## src/rtl/alu_issue_ctrl.sv

```systemverilog
// rtl/alu_issue_ctrl.sv - multi-cycle RV32I issue controller for a registered ALU
// Optional branch decode and out_taken port: `define ALU_ISSUE_BRANCH_EN
module alu_issue_ctrl #(
  parameter logic [3:0] IDLE_CTR = 4'b0000
) (
  input  logic        clk,
  input  logic        resetn,
  input  logic        in_valid,
  output logic        in_ready,
  input  logic [31:0] in_instr,
  input  logic [31:0] in_pc,
  input  logic [31:0] in_rs1_val,
  input  logic [31:0] in_rs2_val,
  output logic [3:0]  ALU_ctr,
  output logic [31:0] ALU_srcA,
  output logic [31:0] ALU_srcB,
  input  logic [31:0] ALU_resp,
  output logic        out_valid,
  input  logic        out_ready,
  output logic [31:0] out_result,
  output logic [4:0]  out_rd,
  output logic        out_we,
  output logic        out_illegal
`ifdef ALU_ISSUE_BRANCH_EN
  ,
  output logic        out_taken
`endif
);

  localparam logic [1:0] S_IDLE  = 2'd0;
  localparam logic [1:0] S_ISSUE = 2'd1;
  localparam logic [1:0] S_WAIT  = 2'd2;
  localparam logic [1:0] S_DONE  = 2'd3;

  localparam logic [3:0] OP_ADD  = 4'd0;
  localparam logic [3:0] OP_SUB  = 4'd1;
  localparam logic [3:0] OP_AND  = 4'd2;
  localparam logic [3:0] OP_OR   = 4'd3;
  localparam logic [3:0] OP_XOR  = 4'd4;
  localparam logic [3:0] OP_SLL  = 4'd5;
  localparam logic [3:0] OP_SRL  = 4'd6;
  localparam logic [3:0] OP_SLT  = 4'd7;
  localparam logic [3:0] OP_SRA  = 4'd14;
  localparam logic [3:0] OP_SLTU = 4'd15;

  localparam logic [6:0] OPC_R     = 7'b0110011;
  localparam logic [6:0] OPC_I     = 7'b0010011;
  localparam logic [6:0] OPC_LUI   = 7'b0110111;
  localparam logic [6:0] OPC_AUIPC = 7'b0010111;
  localparam logic [6:0] OPC_BR    = 7'b1100011;

  logic [1:0]  r_state;
  logic [3:0]  r_ctr;
  logic [31:0] r_a;
  logic [31:0] r_b;
  logic [4:0]  r_rd;
  logic        r_we;
  logic [31:0] r_out_result;
  logic [4:0]  r_out_rd;
  logic        r_out_we;
  logic        r_out_illegal;

  logic        w_legal;
  logic        w_is_br;
  logic [3:0]  w_ctr;
  logic [31:0] w_a;
  logic [31:0] w_b;
  logic        w_we;

  wire [6:0] w_opc   = in_instr[6:0];
  wire [2:0] w_f3    = in_instr[14:12];
  wire [6:0] w_f7    = in_instr[31:25];
  wire [4:0] w_rd    = in_instr[11:7];
  wire [31:0] w_imm_i = {{20{in_instr[31]}}, in_instr[31:20]};
  wire [31:0] w_imm_u = {in_instr[31:12], 12'b0};
  wire [31:0] w_shamt = {27'b0, in_instr[24:20]};
  wire        w_unused_rs1_field = ^in_instr[19:15];

  function automatic logic [3:0] f_base_op(input logic [2:0] f3);
    case (f3)
      3'b000:  f_base_op = OP_ADD;
      3'b001:  f_base_op = OP_SLL;
      3'b010:  f_base_op = OP_SLT;
      3'b011:  f_base_op = OP_SLTU;
      3'b100:  f_base_op = OP_XOR;
      3'b101:  f_base_op = OP_SRL;
      3'b110:  f_base_op = OP_OR;
      default: f_base_op = OP_AND;
    endcase
  endfunction

  always_comb begin
    w_legal = 1'b0;
    w_is_br = 1'b0;
    w_ctr   = OP_ADD;
    w_a     = in_rs1_val;
    w_b     = in_rs2_val;
    case (w_opc)
      OPC_R: begin
        if (w_f7 == 7'b0000000) begin
          w_legal = 1'b1;
          w_ctr   = f_base_op(w_f3);
        end else if (w_f7 == 7'b0100000 && w_f3 == 3'b000) begin
          w_legal = 1'b1;
          w_ctr   = OP_SUB;
        end else if (w_f7 == 7'b0100000 && w_f3 == 3'b101) begin
          w_legal = 1'b1;
          w_ctr   = OP_SRA;
        end
      end
      OPC_I: begin
        w_b = w_imm_i;
        // Shift-immediates hand the ALU just the 5-bit shamt, not the funct7 bits.
        if (w_f3 == 3'b001) begin
          w_b     = w_shamt;
          w_ctr   = OP_SLL;
          w_legal = (w_f7 == 7'b0000000);
        end else if (w_f3 == 3'b101) begin
          w_b     = w_shamt;
          w_ctr   = (w_f7 == 7'b0100000) ? OP_SRA : OP_SRL;
          w_legal = (w_f7 == 7'b0000000) || (w_f7 == 7'b0100000);
        end else begin
          w_ctr   = f_base_op(w_f3);
          w_legal = 1'b1;
        end
      end
      OPC_LUI: begin
        w_legal = 1'b1;
        w_a     = 32'b0;
        w_b     = w_imm_u;
      end
      OPC_AUIPC: begin
        w_legal = 1'b1;
        w_a     = in_pc;
        w_b     = w_imm_u;
      end
`ifdef ALU_ISSUE_BRANCH_EN
      OPC_BR: begin
        w_is_br = 1'b1;
        case (w_f3)
          3'b000, 3'b001: begin w_legal = 1'b1; w_ctr = OP_SUB;  end
          3'b100, 3'b101: begin w_legal = 1'b1; w_ctr = OP_SLT;  end
          3'b110, 3'b111: begin w_legal = 1'b1; w_ctr = OP_SLTU; end
          default:        w_legal = 1'b0;
        endcase
      end
`endif
      default: w_legal = 1'b0;
    endcase
  end

  assign w_we = (w_rd != 5'd0) && !w_is_br;

`ifdef ALU_ISSUE_BRANCH_EN
  logic       r_is_br;
  logic [2:0] r_f3;
  logic       r_out_taken;
  logic       w_taken;

  always_comb begin
    w_taken = 1'b0;
    case (r_f3)
      3'b000:         w_taken = (ALU_resp == 32'd0);
      3'b001:         w_taken = (ALU_resp != 32'd0);
      3'b100, 3'b110: w_taken = ALU_resp[0];
      3'b101, 3'b111: w_taken = !ALU_resp[0];
      default:        w_taken = 1'b0;
    endcase
  end

  always_ff @(posedge clk or negedge resetn) begin
    if (!resetn) begin
      r_is_br     <= 1'b0;
      r_f3        <= 3'b0;
      r_out_taken <= 1'b0;
    end else if (r_state == S_IDLE && in_valid) begin
      r_is_br     <= w_is_br && w_legal;
      r_f3        <= w_f3;
      r_out_taken <= 1'b0;
    end else if (r_state == S_WAIT) begin
      r_out_taken <= r_is_br && w_taken;
    end
  end

  assign out_taken = r_out_taken;
`endif

  always_ff @(posedge clk or negedge resetn) begin
    if (!resetn) begin
      r_state       <= S_IDLE;
      r_ctr         <= OP_ADD;
      r_a           <= 32'b0;
      r_b           <= 32'b0;
      r_rd          <= 5'b0;
      r_we          <= 1'b0;
      r_out_result  <= 32'b0;
      r_out_rd      <= 5'b0;
      r_out_we      <= 1'b0;
      r_out_illegal <= 1'b0;
    end else begin
      case (r_state)
        S_IDLE: begin
          if (in_valid) begin
            r_ctr <= w_ctr;
            r_a   <= w_a;
            r_b   <= w_b;
            r_rd  <= w_rd;
            r_we  <= w_we;
            if (w_legal) begin
              r_state <= S_ISSUE;
            end else begin
              r_state       <= S_DONE;
              r_out_result  <= 32'b0;
              r_out_rd      <= w_rd;
              r_out_we      <= 1'b0;
              r_out_illegal <= 1'b1;
            end
          end
        end
        S_ISSUE: r_state <= S_WAIT;
        S_WAIT: begin
          r_state       <= S_DONE;
          r_out_result  <= ALU_resp;
          r_out_rd      <= r_rd;
          r_out_we      <= r_we;
          r_out_illegal <= 1'b0;
        end
        default: begin
          if (out_ready) r_state <= S_IDLE;
        end
      endcase
    end
  end

  // Operands are only presented during ISSUE so the ALU never sees stale data.
  assign ALU_ctr     = (r_state == S_ISSUE) ? r_ctr : IDLE_CTR;
  assign ALU_srcA    = (r_state == S_ISSUE) ? r_a : 32'b0;
  assign ALU_srcB    = (r_state == S_ISSUE) ? r_b : 32'b0;
  assign in_ready    = (r_state == S_IDLE);
  assign out_valid   = (r_state == S_DONE);
  assign out_result  = r_out_result;
  assign out_rd      = r_out_rd;
  assign out_we      = r_out_we;
  assign out_illegal = r_out_illegal;

endmodule

```

## config.mk

```make
export PLATFORM = ihp-sg13g2
export DESIGN_NAME = alu_issue_ctrl
export DESIGN_NICKNAME = d
export VERILOG_FILES = /design/src/rtl/alu_issue_ctrl.sv
export SDC_FILE = /design/constraint.sdc
export NUM_CORES = 1
export LEC_CHECK = 0
export ABC_AREA = 1
export BUFFER_PORTS_ARGS = -buffer_cell sg13g2_buf_1
export CAP_MARGIN = 5
export CORE_UTILIZATION = 40
export CTS_CLUSTER_DIAMETER = 60
export DETAILED_ROUTE_END_ITERATION = 10
export HOLD_SLACK_MARGIN = 0.05
export PLACE_DENSITY = 0.72
export SLEW_MARGIN = 10
export SYNTH_ARGS = -nofsm -noshare
export SYNTH_HDL_FRONTEND = slang
export SYNTH_SLANG_ARGS = --single-unit
export TNS_END_PERCENT = 5
```

## constraint.sdc

```tcl
create_clock -name clk -period 2.3 [get_ports clk]
set_input_delay 0.345 -clock clk [delete_from_list [all_inputs] [get_ports clk]]
set_output_delay 0.345 -clock clk [all_outputs]
set_load 0.01 [all_outputs]
```

* Word-level counts from Yosys, hierarchy flattened
Cells that the tools add are included.
** Storage, ports and cells
- Bits in registers :: 115
- Input port bits :: 164
- Output and inout bits :: 109
- Logic and storage cells :: 77
** Cells by class
- Mux-type cells :: 38
- Reductions and logical operators :: 13
- Equality and inequality tests :: 16
** Operators by type and width (number)
- 2-to-1 mux 32 bit :: 6
- one-hot mux 32 bit (2 select lines) :: 3
- 2-to-1 mux 4 bit :: 7
- one-hot mux 4 bit (7 select lines) :: 1
- equality test 7 x 6 -> 1 bit, second input constant :: 3
- one-hot mux 4 bit (5 select lines) :: 1
- equality test 7 x 5 -> 1 bit, second input constant :: 2
- 2-to-1 mux 5 bit :: 2
- one-hot mux 5 bit (2 select lines) :: 1
- equality test 3 bit, second input constant :: 3
- 2-to-1 mux 1 bit :: 9
- one-hot mux 4 bit (2 select lines) :: 1
- logical NOT 7 bit :: 1
- equality test 3 x 2 -> 1 bit, second input constant :: 2
- 2-to-1 mux 2 bit :: 3
- one-hot mux 2 bit (3 select lines) :: 1
- nonzero test 5 bit :: 1
- equality test 2 bit, second input constant :: 2
- inequality test 2 bit, second input constant :: 2
- one-hot mux 1 bit (2 select lines) :: 2
- AND reduction 2 bit :: 2
- nonzero test 4 bit :: 1
- equality test 3 x 1 -> 1 bit, second input constant :: 1
- logical NOT 3 bit :: 1
- other kinds (8) :: 9

* Depth between registers and ports, before layout
Gate-level depths: netlist of run 1.
- Word-level depth :: 9
- Mapped depth :: 12
- Mapped depth without buffers :: 11

* Least setup slack after synthesis of run 1
No wires, ideal clock.
- Path type :: input-to-reg
- From :: input port in_instr[4]
- To :: register r_out_rd[0], in the netlist out_rd[0]
- Setup time :: 118 ps
- Setup slack :: 1078 ps
- Data required time :: 2182 ps
- Buffers on the path :: 2
- Stages on the path :: 10
- Data arrival time :: 1104 ps
- Path through :: inv_1 -> nor3_1 -> nand3_1 -> nor3_1 -> nor2_1 -> nand3_1 -> buf_8 -> buf_8 -> nand3_1 -> nand2_1
** Between the ends
- Cells in the longest elaborated chain, start to end :: 5
- Elaborated cells on any way between the ends :: 8
- Classes of those cells :: eq/ne: 5; mux: 1; reduce/logical: 2
** RTL lines
- start: declaration :: RTL line 10 : input logic [31:0] in_instr,
- equality test 7 x 5 -> 1 bit or equality test 7 x 6 -> 1 bit (tied branches) :: RTL line 98 : case (w_opc)
- OR reduction 2 bit (no line)
- one-hot mux 1 bit (3 select lines) (*) :: RTL line 98
- inequality test 2 bit (no line) (*)
- AND reduction 3 bit (no line) (*)
- end signal: assignment :: RTL line 214 : r_out_rd <= w_rd;
- end signal: assignment :: RTL line 224 : r_out_rd <= r_rd;
- end: declaration :: RTL line 59 : logic [4:0] r_out_rd;
Mark *: on every way between the ends. The rest lies on a longest branch, timed or not.
A chain may end at the register's enable or synchronous reset.

* Worst setup path in the final report of run 1
- From :: register r_state[1]
- To :: output port ALU_srcA[13]
** Between the ends
- Cells in the longest elaborated chain, start to end :: 2
** RTL lines
- start: declaration :: RTL line 52 : logic [1:0] r_state;
- start signal: assignment :: RTL line 190 : r_state <= S_IDLE;
- start signal: assignment :: RTL line 210 : r_state <= S_ISSUE;
- start signal: assignment :: RTL line 212 : r_state <= S_DONE;
- equality test 2 x 1 -> 1 bit :: RTL line 237 : assign ALU_srcA = (r_state == S_ISSUE) ? r_a : 32'b0;
- 2-to-1 mux 32 bit :: RTL line 237
- end: declaration :: RTL line 15 : output logic [31:0] ALU_srcA,
Every way passes these cells.

==> results of run 1 <==
## power by group through the flow
stage               clock network, mW  registers, mW  logic [mW]
CTS                              2.90           4.03        2.12
global route                     3.01           4.08        2.37
floorplan                           0           4.07        1.19
global placement                    0           4.03        2.05
detailed placement                  0           4.05        2.09
finish                           2.87           4.03        2.09
## routing by layer
layer / routed length, µm / share of wire, %
Metal5: 1 / 0.0037
Metal4: 607 / 2.2
Metal3: 12240 / 45
Metal2: 14130 / 52
## cells in the mapped netlist
| master | n | area (µm²) |
|---|---|---|
| sg13g2_a21oi_1 | 43 | 390.1 |
| sg13g2_a221oi_1 | 32 | 464.5 |
| sg13g2_a22oi_1 | 55 | 596.7 |
| sg13g2_buf_1 | 34 | 246.8 |
| sg13g2_buf_2 | 7 | 63.50 |
| sg13g2_buf_4 | 2 | 29.03 |
| sg13g2_buf_8 | 6 | 141.5 |
| sg13g2_dfrbpq_1 | 115 | 5634 |
| sg13g2_inv_1 | 89 | 484.4 |
| sg13g2_inv_2 | 1 | 7.258 |
| sg13g2_nand2_1 | 114 | 827.4 |
| sg13g2_nand2_2 | 2 | 21.77 |
| sg13g2_nand2b_1 | 4 | 36.29 |
| sg13g2_nand3_1 | 47 | 426.4 |
| sg13g2_nand3b_1 | 1 | 12.70 |
| sg13g2_nand4_1 | 1 | 10.89 |
| sg13g2_nor2_1 | 96 | 696.7 |
| sg13g2_nor2_2 | 3 | 32.66 |
| sg13g2_nor2b_1 | 3 | 27.22 |
| sg13g2_nor3_1 | 3 | 27.22 |
| sg13g2_nor3_2 | 1 | 16.33 |
| sg13g2_nor4_1 | 1 | 10.89 |
| sg13g2_o21ai_1 | 9 | 81.65 |
| sg13g2_or2_1 | 1 | 9.072 |
## flip-flops by register name, indices dropped and copies added (netlist names)
| signal | flops |
|---|---|
| out_illegal | 1 |
| out_result | 32 |
| r_ctr | 4 |
| r_we | 1 |
| r_a | 32 |
| out_we | 1 |
| r_b | 32 |
| r_rd | 5 |
| out_rd | 5 |
| r_state | 2 |
## through the flow
stage	area (µm²)	power, mW	std cells	hold slack, ns
3_5_place_dp	12470	6.142	986	0.2808
2_1_floorplan	10300	5.260	670	0.2707
4_1_cts	14040	9.051	1048	0.1242
3_3_place_gp	12470	6.085	986	0.2754
5_1_grt	14040	9.460	1048	0.1229
6_report	14040	8.985	1048	0.1463
## worst max path at each step
stage | slack, ns | startpoint | endpoint
floorplan | 1.08 | in_instr[4] | out_rd[0]
global placement | 0.49 | in_instr[1] | out_result[1]
detailed placement | 0.46 | in_instr[4] | out_result[1]
CTS | 0.42 | r_state[1] | ALU_srcA[13]
global route | 0.30 | r_state[1] | ALU_srcB[20]
finish | 0.46 | r_state[1] | ALU_srcA[13]
## critical path, cell delays in order, from the launching register on
cell             delay, ns
sg13g2_dfrbpq_1       0.20
sg13g2_inv_1          0.05
sg13g2_nand2_1        0.17
sg13g2_buf_1          0.19
sg13g2_buf_1          0.16
sg13g2_buf_1          0.16
sg13g2_nor2_1         0.08
sg13g2_buf_1          0.12
## area by class of cell
| cell class | instances | area (µm²) | share of cell area [%] |
|---|---|---|---|
| inverters | 90 | 491.7 | 3.501 |
| repair buffers | 365 | 2653 | 18.89 |
| multi-input cells | 416 | 3690 | 26.28 |
| clock buffers | 49 | 1504 | 10.71 |
| flip-flops and latches | 115 | 5634 | 40.12 |
| clock inverters | 13 | 70.76 | 0.5039 |
## cells by family (layout without fill, tap and decap cells)
kind of cell,after synthesis,in the layout,synth area share [%]
simple gates,277,277,20.94
buf+inv,139,517,9.447
compound gates,139,139,14.89
flops,115,115,54.72
==> impl_summary.txt, run 1 <==
----------------------------------------------------
[Floorplanning]
  Height of the die ... 195.4 µm
  Row Count ... 42
  Number of well taps ... 0
  Initial cell density of the core ... 40.58%
  Core Footprint ... 0.02538 mm²
  I/O pin count ... 273
  Overall die area ... 0.03820 mm²
  Die W ... 195.4 µm

[Drt]
  Count of antenna-violating nets left after detailed routing ... 0
  Remaining DRCs ... 0
  Iter 0 DRT Violations ... 250
  Via total after detailed routing ... 5763
  Vias per cell ... 5.499
  Drt wl/cell ... 25.75 µm
  First-pass iteration count of the detailed router ... 4
  Aggregate routed wire length ... 26980 µm

[Yosys]
  Instance count of the mapped netlist ... 670
  Count of state elements after synthesis ... 115
  Average cell area after synthesis ... 15.37 µm²
  Share of synthesized area occupied by flip-flops and latches ... 54.72%
  Yosys warning count ... 1
  Number of unique standard cell types used by synthesis ... 24
  Combined area of all synthesized cells ... 0.01030 mm²
  Synthesized Nets ... 834

[Timing]
  Fmax ... 543.6 MHz
  Relative max-transition margin ... 85.73%
  Total setup violations reported at the end of the flow ... 0
  Max Slew Vio Count ... 0
  RSZ-0062 raised after global routing ... false
  Endpoints failing hold ... 0
  Worst-margin pin slew ... 0.3577 ns
  Tcrit/Tclk final ... 79.99%
  Pins over their fanout limit ... 1
  Final Worst Setup Slack ... 0.4603 ns
  Total Negative Setup Slacks ... 0 ns
  Minimum period implied by the final worst setup slack ... 1.840 ns
  Final worst clock skew ... 0.004601 ns

[Critical path]
  WP data arrival ... 1.49 ns
  Type of element launching the critical path ... register
  Reg-to-reg setup timing slack ... 0.80 ns
  Kind of end point of the critical path ... primary output
  FF-to-FF End ... r_b[16]
  Class of the most critical setup path ... reg2out
  Required time at the worst-slack endpoint ... 1.96 ns
  Launching point of the worst reg2reg path ... r_state[0]
  Max Fanout on Critical Path ... 8
  Worst reg-to-reg path cell count ... 7

[Power]
  Power spent charging and discharging nets ... 2.314 mW
  Leakage ... 792.6 nW
  Maximum VDD drop ... 9.168 mV
  Power density over the cells ... 639.8 mW/mm²
  Clock network fraction of total power ... 31.9%
  Combinational share of power ... 23.2%
  Sequential share of power ... 44.8%
  Switching Share ... 25.75%
  Internal ... 6.671 mW

[Clock tree]
  Insertion delay to the later sink of the worst-skew pair ... 0.36 ns
  Depth of the CTS H-tree ... 5
  Total clock buffers created by CTS ... 49
  Worst-case clock buffer depth ... 3
  Worst-path clk slew ... 0.02 ns
  Resized cells post-CTS ... 0
  Root Buffer Master ... sg13g2_buf_8
  Clock tree from TritonCTS ... done
  CTS sink count ... 115
  Post-CTS Repair Setup Buffers ... 0
  Total of hold buffers inserted after clock tree synthesis ... 0

[Placement]
  DPL Wire Length ... 22090 µm
  # port buffers ... 272
  Post-placement setup slack ... 0.4556 ns
  Final weighted congestion in routability-driven placement ... 0.6027

[Cells and area]
  Commonest cells after routing, fill and taps aside ... sg13g2_buf_1, sg13g2_dfrbpq_1, sg13g2_nand2_1
  Area growth from synthesis to layout ... 36.39%
  Commonest non-fill, non-tap cell in the layout ... sg13g2_buf_1
  Antenna diode instance count ... 0
  Post-Route Utilization ... 55.34%
  Count of filler cells inserted in the layout ... 1437
  Ratio of cells with drive above 1 in the final layout ... 5.534%
  Number of nets in the layout ... 1201

[Hold path]
  Class of the tightest hold or removal check ... in2reg
  Worst hold path stage count ... 3
  Critical hold path startpoint ... ALU_resp[22]
  Worst Hold End ... out_result[22]

[Global route]
  Global-route Metal2 utilization ... 22.69%
  Routing layer with the top usage in global route ... Metal2
  Global-route wire length before repair ... 41200 µm
  Number of antenna violations at the first check in global routing ... 0
  Maximum number of pins on one net before global-route repair ... 17
  Total routing resource utilization after global routing ... 9.317%
  Metal4 layer usage reported by global route ... 0.1275%
  Via count of the first global-routing pass ... 6053
  Remaining global-route overflow ... 0
  Metal3 track demand over resource ... 15.26%

[Flow run]
  Max-cap viol count ... 0

[Status]
  Violations in the final reports ... max-fanout violations
  Result of the run ... finished with violations

----------------------------------------------------
No activity file was read; power rests on OpenSTA's default activity.
==> run 2: changes to the inputs <==
==> constraint.sdc (replaced) <==
create_clock -name clk -period 1.85 [get_ports clk]
set_input_delay 0.2775 -clock clk [delete_from_list [all_inputs] [get_ports clk]]
set_output_delay 0.2775 -clock clk [all_outputs]
set_load 0.01 [all_outputs]
==> run 2 against run 1 <==
Compared with the run above:
- the run still ends with max-fanout violations unresolved
- design area up 1.6%
- non-clock buffer count up 14
- total power up 25%
- register-to-register slack worse by 0.41 ns
- via count unchanged
- sequential power up 24%
- die area unchanged
- core utilization up 0.91 points
- highest routed layer is now Metal4
- cell count up 1.3%
- largest cell class unchanged
- count of clock-buffer cells in the layout unchanged
- clock skew up 0.0062 ns
==> impl_summary.txt, run 2 (synthesis results as in run 1) <==
----------------------------------------------------
[Status]
  Result of the run ... finished with violations (unchanged)
  Violations in the final reports ... max-fanout violations (unchanged)

[Drt]
  Via total after detailed routing ... 5763 (unchanged)
  Iter 0 DRT Violations ... 242 (was 250)
  Remaining DRCs ... 0 (unchanged)
  Metal2 Routed Length ... 14370 µm (was 14130 µm)
  Vias per cell ... 5.427 (was 5.499)
  Count of antenna-violating nets left after detailed routing ... 0 (unchanged)
  Routed Metal4 length ... 328 µm (was 607 µm)
  First-pass iteration count of the detailed router ... 4 (unchanged)
  Metal3 wire length ... 12260 µm (was 12240 µm)
  Drt wl/cell ... 25.38 µm (was 25.75 µm)
  Aggregate routed wire length ... 26960 µm (was 26980 µm)

[Critical path]
  Chain of cells forming the critical path ... inv_1 -> nand2_1 -> buf_1 -> buf_1 -> nor2_1 -> buf_1 (was inv_1 -> nand2_1 -> buf_1 -> buf_1 -> buf_1 -> nor2_1 -> buf_1)
  Reg-to-reg setup timing slack ... 0.39 ns (was 0.80 ns)
  FF-to-FF End ... out_result[14] (was r_b[16])
  Most frequent cell on the critical path ... sg13g2_buf_1 (unchanged)
  Type of element launching the critical path ... register (unchanged)
  Required time at the worst-slack endpoint ... 1.57 ns (was 1.96 ns)
  Launching point of the worst reg2reg path ... r_state[0] (unchanged)
  Worst reg-to-reg path cell count ... 10 (was 7)
  Kind of end point of the critical path ... primary output (unchanged)
  Gate family responsible for the most delay along the worst path ... buffers and inverters (unchanged)
  WP data arrival ... 1.40 ns (was 1.49 ns)
  Max Fanout on Critical Path ... 8 (unchanged)
  Slowest stage cell, crit path ... sg13g2_nand2_1 (was sg13g2_dfrbpq_1)
  Class of the most critical setup path ... reg2out (unchanged)
  Worst path bufs/invs ... 4 (was 5)
  Largest stage delay on the critical path ... 0.21 ns (was 0.20 ns)

[Power]
  Leakage ... 780.5 nW (was 792.6 nW)
  Maximum VDD drop ... 16.08 mV (was 9.168 mV)
  Power density over the cells ... 785.4 mW/mm² (was 639.8 mW/mm²)

[Hold path]
  Critical hold path startpoint ... ALU_resp[18] (was ALU_resp[22])
  Worst hold path stage count ... 3 (unchanged)
  Worst Hold End ... out_result[18] (was out_result[22])
  Class of the tightest hold or removal check ... in2reg (unchanged)

[Clock tree]
  Post-CTS Repair Setup Buffers ... 0 (unchanged)
  CTS sink count ... 115 (unchanged)
  Depth of the CTS H-tree ... 5 (unchanged)
  Worst-path clk slew ... 0.02 ns (about the same)
  Clock tree from TritonCTS ... done (unchanged)
  Root Buffer Master ... sg13g2_buf_8 (unchanged)
  Total clock buffers created by CTS ... 49 (unchanged)
  Worst-case clock buffer depth ... 3 (unchanged)
  Insertion delay to the later sink of the worst-skew pair ... 0.37 ns (was 0.36 ns)

[Timing]
  RSZ-0062 raised after global routing ... false (unchanged)
  Max Slew Vio Count ... 0 (unchanged)
  Relative max-transition margin ... 84.68% (was 85.73%)
  Minimum period implied by the final worst setup slack ... 1.677 ns
  Pins over their fanout limit ... 1 (unchanged)
  Tcrit/Tclk final ... 90.65%
  Smallest hold slack ... 0.08076 ns (was 0.1463 ns)
  Endpoints failing hold ... 0 (unchanged)
  Total Negative Setup Slacks ... 0 ns (unchanged)
  Worst-margin pin slew ... 0.3840 ns (was 0.3577 ns)
  Fmax ... 596.3 MHz
  Final Worst Setup Slack ... 0.1729 ns (was 0.4603 ns)
  Final worst clock skew ... 0.01076 ns (was 0.004601 ns)
  Total setup violations reported at the end of the flow ... 0 (unchanged)

[Global route]
  Total routing resource utilization after global routing ... 9.248% (was 9.317%)
  Global-route wire length before repair ... 40540 µm (was 41200 µm)
  Remaining global-route overflow ... 0 (unchanged)
  Number of antenna violations at the first check in global routing ... 0 (unchanged)
  Via count of the first global-routing pass ... 6060 (was 6053)
  Maximum number of pins on one net before global-route repair ... 17 (unchanged)

[Floorplanning]
  Initial cell density of the core ... 40.58% (unchanged)
  Height of the die ... 195.4 µm (unchanged)
  Number of well taps ... 0 (unchanged)
  I/O pin count ... 273 (unchanged)
  Row Count ... 42 (unchanged)
  Overall die area ... 0.03820 mm² (unchanged)
  Die W ... 195.4 µm (unchanged)
  Core Footprint ... 0.02538 mm² (unchanged)

[Cells and area]
  Area growth from synthesis to layout ... 38.63% (was 36.39%)
  Commonest cells after routing, fill and taps aside ... sg13g2_buf_1, sg13g2_dfrbpq_1, sg13g2_nand2_1 (unchanged)
  Antenna diode instance count ... 0 (unchanged)
  Ratio of cells with drive above 1 in the final layout ... 6.780% (was 5.534%)
  Post-Route Utilization ... 56.25% (was 55.34%)
  Number of nets in the layout ... 1215 (was 1201)
  Commonest non-fill, non-tap cell in the layout ... sg13g2_buf_1 (unchanged)
  Count of filler cells inserted in the layout ... 1449 (was 1437)

[Placement]
  Post-placement setup slack ... 0.1480 ns (was 0.4556 ns)
  Final weighted congestion in routability-driven placement ... 0.6072 (was 0.6027)
  DPL Wire Length ... 21970 µm (was 22090 µm)
  # port buffers ... 272 (unchanged)

[Flow run]
  Max-cap viol count ... 0 (unchanged)

----------------------------------------------------
run 2: cell types whose count changed in the layout (fill, tap and decap cells not counted), sizes merged:
cell / delta
dlygate4sd3: +7
buf: +7
run 2: how the worst max path moves through the flow:
stage,start,endpoint,cells after the start
floorplan,in_instr[4],out_rd[0],10
CTS,r_state[1],ALU_srcB[0],6
global route,r_state[1],ALU_srcB[0],6
global placement,in_instr[4],out_result[14],11
finish,r_state[1],ALU_srcA[12],6
detailed placement,in_instr[4],out_result[19],11
run 2: area by class of cell:
cell class / instances / area (µm²) / share of cell area, %
sequential: 115 / 5634 / 39.47
multi-input combinational: 416 / 3690 / 25.85
timing repair buffer: 379 / 2883 / 20.20
clock buffer: 49 / 1504 / 10.54
inverter: 90 / 491.7 / 3.445
clock inverter: 13 / 70.76 / 0.4957
run 2: metal layers:
| metal | GRT usage [%] | part of all wire [%] | up-vias |
|---|---|---|---|
| Metal5 | 0 | 0 | - |
| Metal4 | 0 | 1.2 | 0 |
| Metal3 | 15.33 | 45 | 74 |
| Metal2 | 22.41 | 53 | 2593 |
| Metal1 | - | - | 3096 |
run 2: where the power goes:
part	internal (mW)	switching, mW
combinational	0.974	1.66
clock	2.58	0.989
sequential	4.78	0.226
total	8.34	2.87
run 2: worst min-delay path, delay by kind of cell:
kind | cells | cell delay, ns
buffers and inverters | 1 | 0.05
and+or+nand+nor | 2 | 0.08
run 2: timing repair:
item	4_1_cts	5_1_grt
hold buffers	0	7
resized for setup	0	0
endpoints found under the hold margin	0	7
run 2: stage by stage:
step	total power [mW]	instance area (µm²)	instances
floorplan	6.539	10300	670
global placement	7.615	12570	991
detailed placement	7.670	12580	993
CTS	11.27	14160	1055
global route	11.80	14270	1062
finish	11.21	14270	1062
==> run 3: changes to the inputs <==
--- a/config.mk
+++ b/config.mk
@@ -13,6 +13,7 @@
 export DETAILED_ROUTE_END_ITERATION = 10
 export HOLD_SLACK_MARGIN = 0.05
 export PLACE_DENSITY = 0.72
+export SETUP_SLACK_MARGIN = 0.5
 export SLEW_MARGIN = 10
 export SYNTH_ARGS = -nofsm -noshare
 export SYNTH_HDL_FRONTEND = slang
==> run 3 against run 2 <==
Compared with the run above:
- the run still ends with max-fanout violations unresolved
- count of clock-buffer cells in the layout stayed put
- clock skew is 0.0017 ns lower
- die area unchanged
- clock power hardly changed
- largest cell class unchanged
- critical path type is now reg2reg
- critical path depth is 3 higher
- core utilization is 2.4 points higher
- hold slack gained 0.0032 ns
- sequential cell count is the same
- setup slack better by 0.32 ns
- combinational power is 21% higher
- cell count up 1.1%
- first-iteration DRC count increased by 23%
==> impl_summary.txt, run 3 (synthesis results as in run 1) <==
----------------------------------------------------
[Floorplanning]
  Height of the die ... 195.4 µm (unchanged)
  Number of well taps ... 0 (unchanged)
  Row Count ... 42 (unchanged)
  Initial cell density of the core ... 40.58% (unchanged)
  Overall die area ... 0.03820 mm² (unchanged)
  I/O pin count ... 273 (unchanged)
  Die W ... 195.4 µm (unchanged)
  Core Footprint ... 0.02538 mm² (unchanged)

[Clock tree]
  Insertion delay to the later sink of the worst-skew pair ... 0.37 ns (about the same)
  Worst-case clock buffer depth ... 3 (unchanged)
  Root Buffer Master ... sg13g2_buf_8 (unchanged)
  Depth of the CTS H-tree ... 5 (unchanged)
  CTS sink count ... 115 (unchanged)
  Clock tree from TritonCTS ... done (unchanged)
  Worst-path clk slew ... 0.02 ns (about the same)
  Total clock buffers created by CTS ... 49 (unchanged)

[Critical path]
  Type of element launching the critical path ... register (unchanged)
  Reg-to-reg setup timing slack ... 0.49 ns (was 0.39 ns)
  Required time at the worst-slack endpoint ... 2.09 ns (was 1.57 ns)
  Worst reg-to-reg path cell count ... 9 (was 10)
  FF-to-FF End ... r_a[22] (was out_result[14])
  WP data arrival ... 1.59 ns (was 1.40 ns)
  Max Fanout on Critical Path ... 8 (unchanged)
  Kind of end point of the critical path ... register (was primary output)
  Launching point of the worst reg2reg path ... r_state[0] (unchanged)
  Class of the most critical setup path ... reg2reg (was reg2out)

[Timing]
  Final Worst Setup Slack ... 0.4947 ns (was 0.1729 ns)
  Fmax ... 737.9 MHz (was 596.3 MHz)
  RSZ-0062 raised after global routing ... true (was false)
  Total Negative Setup Slacks ... 0 ns (unchanged)
  Worst-margin pin slew ... 0.2385 ns (was 0.3840 ns)
  Total setup violations reported at the end of the flow ... 0 (unchanged)
  Final worst clock skew ... 0.009089 ns (was 0.01076 ns)
  Tcrit/Tclk final ... 73.26% (was 90.65%)
  Minimum period implied by the final worst setup slack ... 1.355 ns (was 1.677 ns)
  Max Slew Vio Count ... 0 (unchanged)
  Pins over their fanout limit ... 1 (unchanged)
  Endpoints failing hold ... 0 (unchanged)
  Smallest hold slack ... 0.08394 ns (was 0.08076 ns)
  Relative max-transition margin ... 90.49% (was 84.68%)

[Cells and area]
  Commonest cells after routing, fill and taps aside ... sg13g2_buf_1, sg13g2_nand2_1, sg13g2_dfrbpq_1 (was sg13g2_buf_1, sg13g2_dfrbpq_1, sg13g2_nand2_1)
  Commonest non-fill, non-tap cell in the layout ... sg13g2_buf_1 (unchanged)
  Fin area ... 0.01489 mm² (was 0.01427 mm²)
  Area growth from synthesis to layout ... 44.65% (was 38.63%)
  Antenna diode instance count ... 0 (unchanged)
  Number of nets in the layout ... 1227 (was 1215)
  Post-Route Utilization ... 58.69% (was 56.25%)
  Ratio of cells with drive above 1 in the final layout ... 16.29% (was 6.780%)
  Non-filler instance count after layout ... 1074 (was 1062)

[Power]
  Total Power Consumption ... 11.75 mW (was 11.21 mW)
  Maximum VDD drop ... 16.07 mV (was 16.08 mV)
  Power density over the cells ... 789.2 mW/mm² (was 785.4 mW/mm²)
  Leakage ... 761.9 nW (was 780.5 nW)

[Hold path]
  Class of the tightest hold or removal check ... in2reg (unchanged)
  Worst hold path stage count ... 3 (unchanged)
  Critical hold path startpoint ... ALU_resp[18] (unchanged)
  Worst Hold End ... out_result[18] (unchanged)

[Placement]
  DPL Wire Length ... 21970 µm (unchanged)
  # port buffers ... 272 (unchanged)
  Instance area after placement ... 0.01258 mm² (unchanged)
  Post-placement setup slack ... 0.1480 ns (unchanged)
  Final weighted congestion in routability-driven placement ... 0.6072 (unchanged)
  Total instance count after detailed placement ... 993 (unchanged)

[Drt]
  Metal2 Routed Length ... 14750 µm (was 14370 µm)
  Count of antenna-violating nets left after detailed routing ... 0 (unchanged)
  Via total after detailed routing ... 5873 (was 5763)
  Iter 0 DRT Violations ... 298 (was 242)
  Drt wl/cell ... 25.80 µm (was 25.38 µm)
  Metal3 wire length ... 12430 µm (was 12260 µm)
  Aggregate routed wire length ... 27710 µm (was 26960 µm)
  Vias per cell ... 5.468 (was 5.427)
  First-pass iteration count of the detailed router ... 4 (unchanged)
  Routed Metal4 length ... 526 µm (was 328 µm)
  Remaining DRCs ... 0 (unchanged)

[Global route]
  Number of antenna violations at the first check in global routing ... 0 (unchanged)
  Remaining global-route overflow ... 0 (unchanged)
  Via count of the first global-routing pass ... 6131 (was 6060)
  Total routing resource utilization after global routing ... 9.395% (was 9.248%)
  Global-route wire length before repair ... 41180 µm (was 40540 µm)
  Maximum number of pins on one net before global-route repair ... 17 (unchanged)

[Flow run]
  Max-cap viol count ... 0 (unchanged)

[Status]
  Result of the run ... finished with violations (unchanged)
  Violations in the final reports ... max-fanout violations (unchanged)

----------------------------------------------------
[run 3: cell count changes in the layout (fill, tap and decap cells not counted), moves of 2 or more]
cell	before	now
sg13g2_buf_1	356	305
sg13g2_buf_16	16	20
sg13g2_buf_2	12	60
sg13g2_buf_4	2	5
sg13g2_buf_8	35	43
sg13g2_dfrbpq_1	115	113
sg13g2_dfrbpq_2	0	2
sg13g2_inv_1	102	100
sg13g2_inv_2	1	3
sg13g2_nor2_1	96	62
sg13g2_nor2_2	3	37
[run 3: what timing repair did]
action | 4_1_cts | 5_1_grt
setup buffers | 8 | 4
endpoints found under the hold margin | 0 | 7
endpoints found under the setup margin | 131 | 122
hold buffers | 0 | 7
gates resized for setup | 25 | 98
pin swaps | 1 | 1
[run 3: how the worst max path moves through the flow]
stage / startpoint / endpoint / depth (start not counted)
2_1_floorplan: in_instr[4] / out_rd[0] / 10
3_3_place_gp: in_instr[4] / out_result[14] / 11
3_5_place_dp: in_instr[4] / out_result[19] / 11
4_1_cts: r_state[1] / ALU_srcA[30] / 7
5_1_grt: r_state[0] / r_a[21] / 9
6_report: r_state[0] / r_a[22] / 9
[run 3: routing by layer]
layer	vias to the layer above	GRT usage, %	part of all wire (%)
Metal1	3120	-	-
Metal3	92	15.42	45
Metal4	2	0	1.9
Metal5	-	0	0.011
Metal2	2659	22.97	53
[run 3: power by group]
group	switching (mW)	internal, mW	total (mW)
Clock	0.987	2.58	3.56
Sequential	0.225	4.79	5.01
Combinational	1.81	1.37	3.18
Total	3.02	8.73	11.8
[run 3: area by class of cell]
class / instances / area, µm²
clock buffer: 49 / 1504
clock inverter: 13 / 70.76
fill: 1390 / 10480
inverter: 90 / 495.3
multi-input combinational: 416 / 3825
sequential: 115 / 5637
timing repair buffer: 391 / 3362
[run 3: worst max-delay path: stages (launching register included)]
cell and delay (ns):
sg13g2_dfrbpq_2 0.19, sg13g2_inv_1 0.03, sg13g2_nand2_1 0.14, sg13g2_nor2_2 0.16, sg13g2_inv_2 0.12, sg13g2_buf_2 0.16, sg13g2_buf_4 0.12, sg13g2_buf_1 0.14
sg13g2_a221oi_1 0.12, sg13g2_a21oi_1 0.06
